$ cat src/rtl/pri_scan_64b.sv
`default_nettype none
// ============================================================================
// Module   : pri_scan_64b
// Brief    : Iterative scanner around a 64-bit priority select. It drains a
//            request bitmap one grant at a time onto a valid/ready port.
// Revision : 1.0 - initial release
// ============================================================================
module pri_scan_64b #(
    parameter logic        STRICT  = 1'b1,
    parameter int unsigned TIMEOUT = 4
) (
    input  logic        clk_i,
    input  logic        rst_n_i,
    input  logic        init_i,
    input  logic [63:0] data_i,
    output logic        busy_o,
    output logic        pri_init_o,
    output logic [63:0] pri_data_o,
    input  logic        pri_done_i,
    input  logic [63:0] pri_data_i,
    output logic        out_valid_o,
    input  logic        out_ready_i,
    output logic [5:0]  out_idx_o,
    output logic [63:0] out_onehot_o,
    output logic        out_last_o,
    output logic        done_o,
    output logic        err_o
);

    typedef enum logic [1:0] {
        ST_IDLE = 2'd0,
        ST_REQ  = 2'd1,
        ST_WAIT = 2'd2,
        ST_OUT  = 2'd3
    } state_t;

    state_t      r_state;
    logic [63:0] r_bmp;
    logic [63:0] r_grant;
    logic [5:0]  r_idx;
    logic        r_last;
    logic        r_done;
    logic        r_err;
    logic [3:0]  r_cnt;

    logic [5:0]  w_idx;
    logic        w_onehot;
    logic        w_bad;
    logic        w_cap;

    // Lowest set bit wins, so the index stays defined for a malformed grant.
    always_comb begin
        w_idx = 6'd0;
        for (int i = 63; i >= 0; i--) begin
            if (pri_data_i[i]) begin
                w_idx = 6'(i);
            end
        end
    end

    assign w_onehot = (pri_data_i != 64'd0) &&
                      ((pri_data_i & (pri_data_i - 64'd1)) == 64'd0);
    assign w_bad    = STRICT && (!w_onehot || ((pri_data_i & ~r_bmp) != 64'd0));
    assign w_cap    = ((r_state == ST_REQ) || (r_state == ST_WAIT)) && pri_done_i;

    always_ff @(posedge clk_i or negedge rst_n_i) begin
        if (!rst_n_i) begin
            r_state <= ST_IDLE;
            r_bmp   <= 64'd0;
            r_grant <= 64'd0;
            r_idx   <= 6'd0;
            r_last  <= 1'b0;
            r_done  <= 1'b0;
            r_err   <= 1'b0;
            r_cnt   <= 4'd0;
        end else begin
            r_done <= 1'b0;
            if (w_cap) begin
                r_grant <= pri_data_i;
                r_idx   <= w_idx;
                r_last  <= ((r_bmp & ~pri_data_i) == 64'd0);
                if (w_bad) begin
                    r_err   <= 1'b1;
                    r_done  <= 1'b1;
                    r_state <= ST_IDLE;
                end else begin
                    r_state <= ST_OUT;
                end
            end else begin
                case (r_state)
                    ST_IDLE: begin
                        if (init_i) begin
                            r_bmp <= data_i;
                            r_err <= 1'b0;
                            if (data_i == 64'd0) begin
                                r_done <= 1'b1;
                            end else begin
                                r_state <= ST_REQ;
                            end
                        end
                    end
                    ST_REQ: begin
                        r_state <= ST_WAIT;
                        r_cnt   <= 4'd0;
                    end
                    ST_WAIT: begin
                        // Bitmap is kept on timeout so the stalled request is inspectable.
                        if (r_cnt == 4'(TIMEOUT - 1)) begin
                            r_err   <= 1'b1;
                            r_done  <= 1'b1;
                            r_state <= ST_IDLE;
                        end else begin
                            r_cnt <= r_cnt + 4'd1;
                        end
                    end
                    ST_OUT: begin
                        if (out_ready_i) begin
                            r_bmp <= r_bmp & ~r_grant;
                            if (r_last) begin
                                r_done  <= 1'b1;
                                r_state <= ST_IDLE;
                            end else begin
                                r_state <= ST_REQ;
                            end
                        end
                    end
                    default: r_state <= ST_IDLE;
                endcase
            end
        end
    end

    assign busy_o       = (r_state != ST_IDLE);
    assign pri_init_o   = (r_state == ST_REQ);
    assign pri_data_o   = r_bmp;
    assign out_valid_o  = (r_state == ST_OUT);
    assign out_idx_o    = out_valid_o ? r_idx   : 6'd0;
    assign out_onehot_o = out_valid_o ? r_grant : 64'd0;
    assign out_last_o   = out_valid_o & r_last;
    assign done_o       = r_done;
    assign err_o        = r_err;

endmodule
`default_nettype wire

$ cat config.mk
export PLATFORM = ihp-sg13g2
export DESIGN_NAME = pri_scan_64b
export DESIGN_NICKNAME = d
export VERILOG_FILES = /design/src/rtl/pri_scan_64b.sv
export SDC_FILE = /design/constraint.sdc
export NUM_CORES = 1
export LEC_CHECK = 0
export ABC_AREA = 0
export CORE_UTILIZATION = 40
export DETAILED_ROUTE_END_ITERATION = 10
export DONT_BUFFER_PORTS = 1
export PLACE_DENSITY_LB_ADDON = 0.15
export SLEW_MARGIN = 40
export SYNTH_ARGS = -nofsm -noshare
export SYNTH_HDL_FRONTEND = slang
export SYNTH_SLANG_ARGS = --single-unit
$ cat constraint.sdc
create_clock -name clk_i -period 2.59 [get_ports clk_i]
set_input_delay 0.777 -clock clk_i [delete_from_list [all_inputs] [get_ports clk_i]]
set_output_delay 0.777 -clock clk_i [all_outputs]
set_load 0.01 [all_outputs]
==> parameters.txt, run 1 <==
Parameter                              Value

Cells and area
  Final non-filler cell area    ~0.017 mm^2
  Count of non-filler cells in the finished layout    between 1k and 1.5k
  Diode insertion count for antenna repair    0
  Most common library cell in the layout ignoring fill and taps    dfrbpq_1
  Fraction of final layout cells with drive strength greater than 1    under 10%
  Area growth from synthesis to layout    7.81%
  Commonest non-fill, non-tap cells in the layout    dfrbpq_1, nand2_1, inv_1
  Net count, final    1271

Global route
  Total global routing track utilization    approximately an eighth
  Antenna violations before repair    0
  Pin count of the biggest net entering global routing    144
  Overall overflow remaining after global route    0
  Via count of the first global-routing pass    8887
  First-pass GRT wire length    around 80000 um

Floorplan
  Initial standard-cell utilization of the core    about two fifths
  Taps Inserted    0
  Die span in x    236 um
  Number of ports placed on the die boundary    between 200 and 300
  Floorplan core area    approximately 0.039 mm^2
  Number of cell rows    between 50 and 60
  Die area    about 0.056 mm^2
  Chip height    roughly 240 um

Synth
  Cell taking the most area after synthesis    dfrbpq_1
  Main area contributors after synthesis    dfrbpq_1, nand2_1, o21ai_1
  Synthesized netlist cell count    between 1k and 1.5k
  Register area share after synthesis    43.4%
  Syn Std Cell Area    about 0.016 mm^2
  Yosys cell types    28
  Fraction of synthesized cell area taken by the top area cell type    between 40% and 50%
  Dominant register cell in the synthesized netlist    dfrbpq_1
  Post-synthesis register bit count    around 140
  Average cell area after synthesis    14.5 um^2
  Yosys warnings    1
  Number of nets produced by synthesis    ~1.2k

Worst setup path
  Crit. End Element    output pin
  Required time reported for the critical path endpoint    approximately 1.8 ns
  Maximum fanout along the worst path    8
  Critical setup path kind    reg -> out
  Critical Path Start    r_state[1]
  Worst endpoint data arrival time    between 1.5 and 2 ns
  Worst reg-to-reg setup slack    0.41 ns
  Nature of the critical path startpoint    register
  Reg-to-Reg End    r_state[0]
  Cell count of the worst reg-to-reg path    9
  Reg2Reg Launch Point    r_state[0]

Clock tree
  Setup Buffers After CTS    0
  Clock buffer depth    3
  Number of H-tree branching levels    5
  Clock root buffer    buf_8
  CTS-repair resized insts    0
  TritonCTS Buffers    between 40 and 50
  TritonCTS sink count    between 100 and 150
  Clk slew on worst S/H paths    approximately 0.03 ns
  Latest clock arrival within the worst-skew pair    ~0.38 ns
  Number of buffers inserted for hold repair after clock tree synthesis    0
  CTS tree    built

STA
  Least setup slack across all paths after layout    between 0.1 and 0.15 ns
  Final setup violating endpoints    0
  Setup repair after global routing missed its margin    no
  F_max    409 MHz
  Shortest clock period the worst path allows after layout    about 2.4 ns
  Count of final max-slew check failures    0
  Transition time of the tightest slew-check pin    roughly 0.39 ns
  Pins over their fanout limit    1
  Setup total negative slack    0 ns
  Final cycle utilization of the critical path    a little over nine tenths
  Final hold violation count    0
  Slew HR    a little over four fifths
  Max Clock Skew    just over 0.009 ns

Run status
  Violated checks    fanout limit
  Outcome    complete, but fails checks

Power and ir drop
  Pwr/cell area    576 mW/mm^2
  Standby leakage power    about 1.4 uW
  IR drop worst, VDD    0.00628 V
  Internal power contribution    slightly above 7000 uW
  Sw Pwr    2970 uW
  Overall Power    10000 uW
  Share of total power in combinational logic    approximately a fifth
  Sequential power share    approximately 53%
  Relative contribution of the clock network to total power    a little over a quarter
  Sw Share    between 20% and 30%

Worst hold path
  Classification of the worst-slack hold path    reg -> reg
  Hold path cells    1
  Beginning of the worst hold path    r_grant[2]
  Worst Hold Path EP    pri_data_o[2]

Route
  Wire length per cell after detailed routing    49.0 um
  Metal3 Wirelength    approximately 27000 um
  Detailed-routing wirelength on Metal2    ~26000 um
  Vias per cell    approximately 7.6
  Routed wl Metal4    between 2000 and 3000 um
  DR DRC count    0
  Drt first-iter violations    slightly above 700
  Overall routed net length    roughly 56000 um
  Number of vias in the routed layout    between 8k and 9k
  Number of optimization iterations in the first detailed-route pass    5
  Number of nets still failing antenna checks after routing    0

Placed design
  Routability-driven placement congestion ratio    0.595
  Instance count after placement with tap cells included    between 1k and 1.5k
  HPWL reported at the end of detailed placement    approximately 47000 um
  Post-place setup slack    approximately 0.13 ns
  Count of buffers from port buffering    0
  Placed Area    around 0.016 mm^2

Run
  Max_cap viols    0
==> synthesized netlist by cell type (all sizes together), types with 12 or more instances <==
cell / number
dfrbpq: 143
nand2: 133
buf: 108
o21ai: 94
inv: 85
nor2: 85
and2: 78
a22oi: 77
nor4: 52
a21oi: 45
a221oi: 43
nand2b: 29
mux2: 28
nand4: 26
nor3: 25
or4: 14
nand3: 13
or2: 12
==> critical path, stage by stage (launching register included) <==
cell and delay (ns):
dfrbpq_1 0.20, buf_1 0.16, nand2_1 0.10, inv_1 0.20
buf_1 0.27, buf_1 0.21, and2_1 0.16
==> cell type report <==
type	count	area [um^2]
inverters	85	463
multi-input cells	776	7670
repair buffers	83	660
fillers	2468	22000
flip-flops and latches	143	7010
clock buffers	49	1500
clock inverters	15	81.6
==> power by group through the flow <==
stage	Clock (uW)	Sequential, uW	Combinational, uW
floorplan	0	4870	1430
global placement	0	5340	1960
detailed placement	0	5340	1970
CTS	2700	5320	1980
global route	2820	5420	2210
finish	2710	5310	2000
==> flip-flops by register name, summed over array words and instances, names as in the netlist <==
signal / count
r_cnt: 4
r_idx: 6
r_last: 1
r_state: 2
err_o: 1
done_o: 1
pri_data_o: 64
r_grant: 64
==> routing by layer <==
metal   track usage [%]  vias up  part of all wire [%]
Metal5           0.0692        -                  0.51
Metal4            0.673       24                   4.7
Metal3             23.2      308                    48
Metal2             29.6     4374                    46
Metal1                -     4085                     -
==> cell families after synthesis <==
logic type / synth area share, %
AO/OA/AOI/OAI: 17.4
AND/OR/NAND/NOR: 27.0
buffers and inverters: 8.99
multiplexers: 3.15
flip-flops: 43.4
==> per-stage QoR <==
| step | hold slack (ns) | util [%] |
|---|---|---|
| 2_1_floorplan | 0.261 | - |
| 3_3_place_gp | 0.286 | 40.2 |
| 3_5_place_dp | 0.283 | 40.2 |
| 4_1_cts | 0.292 | 44.2 |
| 5_1_grt | 0.308 | 44.2 |
| 6_report | 0.289 | 44.2 |
==> worst max-delay path by stage <==
stage | end | slack [ns] | cells past startpoint
2_1_floorplan | r_state[0] | 0.23 | 11
3_3_place_gp | r_state[0] | 0.17 | 8
3_5_place_dp | r_state[0] | 0.13 | 8
4_1_cts | out_onehot_o[21] | 0.13 | 6
5_1_grt | out_onehot_o[21] | 0.006 | 6
6_report | out_onehot_o[21] | 0.15 | 6
(Power assumes the default switching activity.)
==> run 2, diff against run 1 <==
CTS_BUF_LIST = sg13g2_buf_4   (was unset)
HOLD_SLACK_MARGIN = 0.1   (was unset)
==> run 2 against run 1 <==
Die area did not move. Clock skew rose by 0.0059 ns. First-iteration DRC count fell by 0.14%. Via count increased by 0.44%. The run still ends with fanout limit unresolved. Critical path type unchanged. Critical path depth unchanged.
==> parameters.txt, run 2 (synthesis gave the netlist of run 1 again) <==
Parameter                              Value

Run status
  Outcome    complete, but fails checks
  Violated checks    fanout limit

STA
  Least setup slack across all paths after layout    0.186 ns
  Max Clock Skew    roughly 0.015 ns
  Pins over their fanout limit    1
  Setup total negative slack    0 ns
  Shortest clock period the worst path allows after layout    2.40 ns
  Transition time of the tightest slew-check pin    0.389 ns
  Final cycle utilization of the critical path    between 90% and 100%
  Slew HR    between 80% and 90%
  Setup repair after global routing missed its margin    no
  Count of final max-slew check failures    0
  Final hold violation count    0
  Final setup violating endpoints    0
  Worst Hold Margin    ~0.30 ns
  F_max    between 400 and 500 MHz

Cells and area
  Multi-input gate area in the final layout    around 0.0077 mm^2
  Footprint of the flip-flops and latches    0.00701 mm^2
  Net count, final    approximately 1.3k
  Diode insertion count for antenna repair    0
  Fraction of final layout cells with drive strength greater than 1    approximately 5.9%
  Area growth from synthesis to layout    2.90%
  Most common library cell in the layout ignoring fill and taps    dfrbpq_1
  Fillcell total    ~2.5k
  Commonest non-fill, non-tap cells in the layout    dfrbpq_1, nand2_1, inv_1

Clock tree
  Clock buffer depth    3
  TritonCTS Buffers    just under 50
  Clk slew on worst S/H paths    roughly 0.040 ns
  TritonCTS sink count    143
  Setup Buffers After CTS    0
  Latest clock arrival within the worst-skew pair    slightly above 0.4 ns
  Clock root buffer    buf_4
  CTS tree    built
  Number of H-tree branching levels    5

Worst setup path
  Required time reported for the critical path endpoint    about 1.8 ns
  Crit. End Element    output pin
  Nature of the critical path startpoint    register
  Critical Path Start    r_state[1]
  Cell-by-cell trace of the critical path    buf_1 -> nand2_1 -> inv_1 -> buf_2 -> buf_1 -> and2_1
  Critical setup path kind    reg -> out
  Worst endpoint data arrival time    ~1.6 ns
  Cell seen most often among critical-path stages    buf_1
  Library cell contributing the largest single delay on the critical path    dfrbpq_1
  Delay of the slowest critical-path stage    around 0.21 ns
  Maximum fanout along the worst path    8
  Reg2Reg Launch Point    r_state[0]

Floorplan
  Taps Inserted    0
  Die area    ~0.056 mm^2
  Die span in x    roughly 240 um
  Number of cell rows    52
  Chip height    between 200 and 250 um
  Number of ports placed on the die boundary    roughly 270
  Initial standard-cell utilization of the core    41.0%
  Floorplan core area    around 0.039 mm^2

Placed design
  Post-place setup slack    approximately 0.13 ns
  HPWL reported at the end of detailed placement    approximately 47000 um
  Count of buffers from port buffering    0
  Routability-driven placement congestion ratio    between 0.5 and 0.6

Worst hold path
  Classification of the worst-slack hold path    reg -> reg
  Beginning of the worst hold path    r_grant[21]

Route
  Vias per cell    7.67
  Drt first-iter violations    ~700
  DR DRC count    0
  Number of optimization iterations in the first detailed-route pass    4
  Wire length per cell after detailed routing    around 49 um
  Number of nets still failing antenna checks after routing    0
  Detailed-routing wirelength on Metal2    about 26000 um
  Number of vias in the routed layout    8830
  Routed wl Metal4    2820 um
  Overall routed net length    about 56000 um
  Top metal layer carrying routed signals    Metal5
  Metal3 Wirelength    between 20000 and 30000 um

Global route
  Total global routing track utilization    13.2%
  First-pass GRT wire length    just under 80000 um
  Via count of the first global-routing pass    ~9k
  Overall overflow remaining after global route    0
  Antenna violations before repair    0
  Pin count of the biggest net entering global routing    144

Power and ir drop
  Standby leakage power    between 1 and 1.5 uW
  Overall Power    just under 9000 uW
  Pwr/cell area    ~520 mW/mm^2
  IR drop worst, VDD    around 0.0062 V

Run
  Max_cap viols    0
-- run 2: through the flow --
step / area [um^2] / std cells / util, %
floorplan: 16100 / 1112 / -
global placement: 15800 / 1087 / 40.2
detailed placement: 15800 / 1087 / 40.2
CTS: 16600 / 1151 / 42.2
global route: 16600 / 1151 / 42.2
finish: 16600 / 1151 / 42.2
-- run 2: power breakdown --
part | switching [uW] | internal, uW
logic | 1210 | 789
registers | 912 | 4390
clock network | 644 | 709
-- run 2: layout make-up --
cell class / count / share of cell area, %
Clock buffer: 49 / 4.29
Clock inverter: 15 / 0.492
Inverter: 85 / 2.79
Multi-Input combinational cell: 776 / 46.2
Sequential cell: 143 / 42.2
Timing Repair Buffer: 83 / 3.99
-- run 2: critical path: cells and delay by family (launching register included) --
| family | cells | cell delay [ns] |
|---|---|---|
| buffers and inverters | 4 | 0.75 |
| and+or+nand+nor | 2 | 0.26 |
| DFF | 1 | 0.21 |
-- run 2: path summary, 6_finish.rpt --
check,slack (ns),end,cells after the start
setup / recovery,0.19,out_onehot_o[21],6
hold / removal,0.30,pri_data_o[21],1
setup reg to reg,0.41,r_state[0],9
hold reg to reg,0.30,pri_data_o[21],1
max in group asynchronous,1.98,pri_data_o[32],0
min in group asynchronous,0.51,r_grant[3],0
-- run 2: metal layers --
metal / track usage, % / up-vias
Metal1: - / 4082
Metal2: 29.4 / 4367
Metal3: 23.1 / 366
Metal4: 0.673 / 15
Metal5: 0.0692 / -
-- run 2: what timing repair did --
action / 4_1_cts / 5_1_grt
setup endpoints to repair: 0 / 16
hold buffers: 0 / 0
resized for setup: 0 / 1
==> run 3, diff against run 2 <==
RECOVER_POWER = 50   (was unset)
==> run 3 against run 2 <==
Utilization hardly changed. Sequential share of layout area is essentially flat. Critical path depth stayed put. Clock skew is essentially flat. Via count increased by 0.11%. Worst hold slack stayed put. The run still ends with fanout limit unresolved. Critical endpoint unchanged. Combinational power is essentially flat. Largest power group unchanged. Register-to-register slack better by 0.02 ns. First-iteration DRC count fell by 0.85%.
==> parameters.txt, run 3 (synthesis gave the netlist of run 1 again) <==
Parameter                              Value

STA
  Final cycle utilization of the critical path    between 90% and 100%
  Final setup violating endpoints    0
  Max Clock Skew    between 0.015 and 0.02 ns
  Shortest clock period the worst path allows after layout    between 2 and 2.5 ns
  Setup total negative slack    0 ns
  F_max    approximately 420 MHz
  Final hold violation count    0
  Setup repair after global routing missed its margin    no
  Transition time of the tightest slew-check pin    ~0.38 ns
  Slew HR    between 80% and 90%
  Pins over their fanout limit    1
  Count of final max-slew check failures    0

Power and ir drop
  Standby leakage power    1.47 uW
  Sw Share    32.0%
  Sequential power share    about three fifths
  IR drop worst, VDD    a little over 0.006 V
  Relative contribution of the clock network to total power    between 15 and 20%
  Share of total power in combinational logic    a little under a quarter
  Pwr/cell area    between 500 and 600 mW/mm^2
  Internal power contribution    between 5000 and 6000 uW
  Sw Pwr    ~2800 uW

Global route
  First-pass GRT wire length    78600 um
  Via count of the first global-routing pass    roughly 8.9k
  Overall overflow remaining after global route    0
  Antenna violations before repair    0
  Total global routing track utilization    a little over an eighth
  Pin count of the biggest net entering global routing    approximately 140

Clock tree
  CTS tree    built
  Number of H-tree branching levels    5
  Clk slew on worst S/H paths    roughly 0.040 ns
  Latest clock arrival within the worst-skew pair    ~0.4 ns
  TritonCTS sink count    ~140
  Clock buffer depth    3
  Clock root buffer    buf_4
  Setup Buffers After CTS    0
  TritonCTS Buffers    between 40 and 50

Worst setup path
  Library cell contributing the largest single delay on the critical path    buf_2
  Required time reported for the critical path endpoint    around 1.8 ns
  Nature of the critical path startpoint    register
  Worst endpoint data arrival time    1.63 ns
  Cell-by-cell trace of the critical path    buf_1 -> nand2_1 -> inv_1 -> buf_2 -> buf_1 -> and2_1
  Crit. End Element    output pin
  Maximum fanout along the worst path    8
  Delay of the slowest critical-path stage    between 0.2 and 0.25 ns
  Critical setup path kind    reg -> out
  Cell seen most often among critical-path stages    buf_1

Placed design
  Routability-driven placement congestion ratio    roughly 0.59
  Count of buffers from port buffering    0
  HPWL reported at the end of detailed placement    between 40000 and 50000 um

Run status
  Outcome    complete, but fails checks
  Violated checks    fanout limit

Worst hold path
  Classification of the worst-slack hold path    reg -> reg

Route
  Drt first-iter violations    698
  Number of nets still failing antenna checks after routing    0
  Top metal layer carrying routed signals    Metal5
  Detailed-routing wirelength on Metal2    roughly 26000 um
  Overall routed net length    56500 um
  Number of optimization iterations in the first detailed-route pass    4
  Vias per cell    7.68
  Routed wl Metal4    2900 um
  DR DRC count    0
  Number of vias in the routed layout    roughly 8.8k
  Wire length per cell after detailed routing    around 49 um
  Metal3 Wirelength    approximately 27000 um

Cells and area
  Area growth from synthesis to layout    2.80%
  Commonest non-fill, non-tap cells in the layout    dfrbpq_1, nand2_1, inv_1
  Fraction of final layout cells with drive strength greater than 1    under 10%
  Most common library cell in the layout ignoring fill and taps    dfrbpq_1
  Diode insertion count for antenna repair    0
  Net count, final    about 1.3k
  Utilization of the core after routing    42.1%

Floorplan
  Die span in x    roughly 240 um
  Die area    between 0.05 and 0.06 mm^2
  Taps Inserted    0
  Floorplan core area    0.0393 mm^2
  Initial standard-cell utilization of the core    between 40% and 50%
  Number of cell rows    52
  Chip height    236 um
  Number of ports placed on the die boundary    between 200 and 300

Run
  Max_cap viols    0
==> run 3: cell count changes in the layout (fill, tap and decap cells not counted) <==
cell / delta
buf_8: -1
buf_1: +1
==> run 3: worst paths after layout <==
| check | end | cells after the start | slack [ns] | startpoint |
|---|---|---|---|---|
| worst min-delay path | pri_data_o[21] | 1 | 0.30 | r_grant[21] |
| min in group asynchronous | r_grant[3] | 0 | 0.51 | rst_n_i |
| worst max register to register | r_state[0] | 9 | 0.43 | r_state[0] |
| worst max-delay path | out_onehot_o[21] | 6 | 0.18 | r_state[1] |
| max in group asynchronous | pri_data_o[32] | 0 | 1.98 | rst_n_i |
| worst min register to register | pri_data_o[21] | 1 | 0.30 | r_grant[21] |
==> run 3: worst max-delay path: cells and delay by family, from the launching register on <==
family,cells,cell delay (ns)
buf+inv,4,0.76
simple gates,2,0.26
flops,1,0.21
==> run 3: routing by layer <==
| layer | global-route usage [%] | up-vias |
|---|---|---|
| Metal1 | - | 4083 |
| Metal2 | 29.4 | 4360 |
| Metal3 | 23.1 | 373 |
| Metal4 | 0.673 | 24 |
| Metal5 | 0.0692 | - |
==> run 3: layout make-up <==
type	count	area, um^2
clock buffers	49	711
clock inverters	15	81.6
fillers	2543	22800
inverters	85	463
multi-input cells	776	7670
flip-flops and latches	143	7010
repair buffers	83	646
==> run 3: timing repair <==
| item | 4_1_cts | 5_1_grt |
|---|---|---|
| hold buffers | 0 | 0 |
| setup endpoints to repair | 0 | 16 |
| resized for setup | 0 | 1 |
==> run 3: power groups by stage <==
stage	clock, uW	sequential, uW	combinational, uW
floorplan	0	4870	1430
finish	1350	5300	1990
global route	1460	5410	2200
detailed placement	0	5340	1970
CTS	1350	5310	1980
global placement	0	5340	1960
==> run 3: metrics by stage <==
| step | area (um^2) | hold slack [ns] | std cells | total power (uW) | setup WS [ns] |
|---|---|---|---|---|---|
| final | 16600 | 0.295 | 1151 | 8640 | 0.182 |
| after global routing | 16600 | 0.313 | 1151 | 9070 | 0.0473 |
| after CTS | 16600 | 0.295 | 1151 | 8630 | 0.104 |
| after detailed placement | 15800 | 0.283 | 1087 | 7300 | 0.127 |
| after global placement | 15800 | 0.286 | 1087 | 7290 | 0.167 |
| after floorplan | 16100 | 0.261 | 1112 | 6310 | 0.229 |
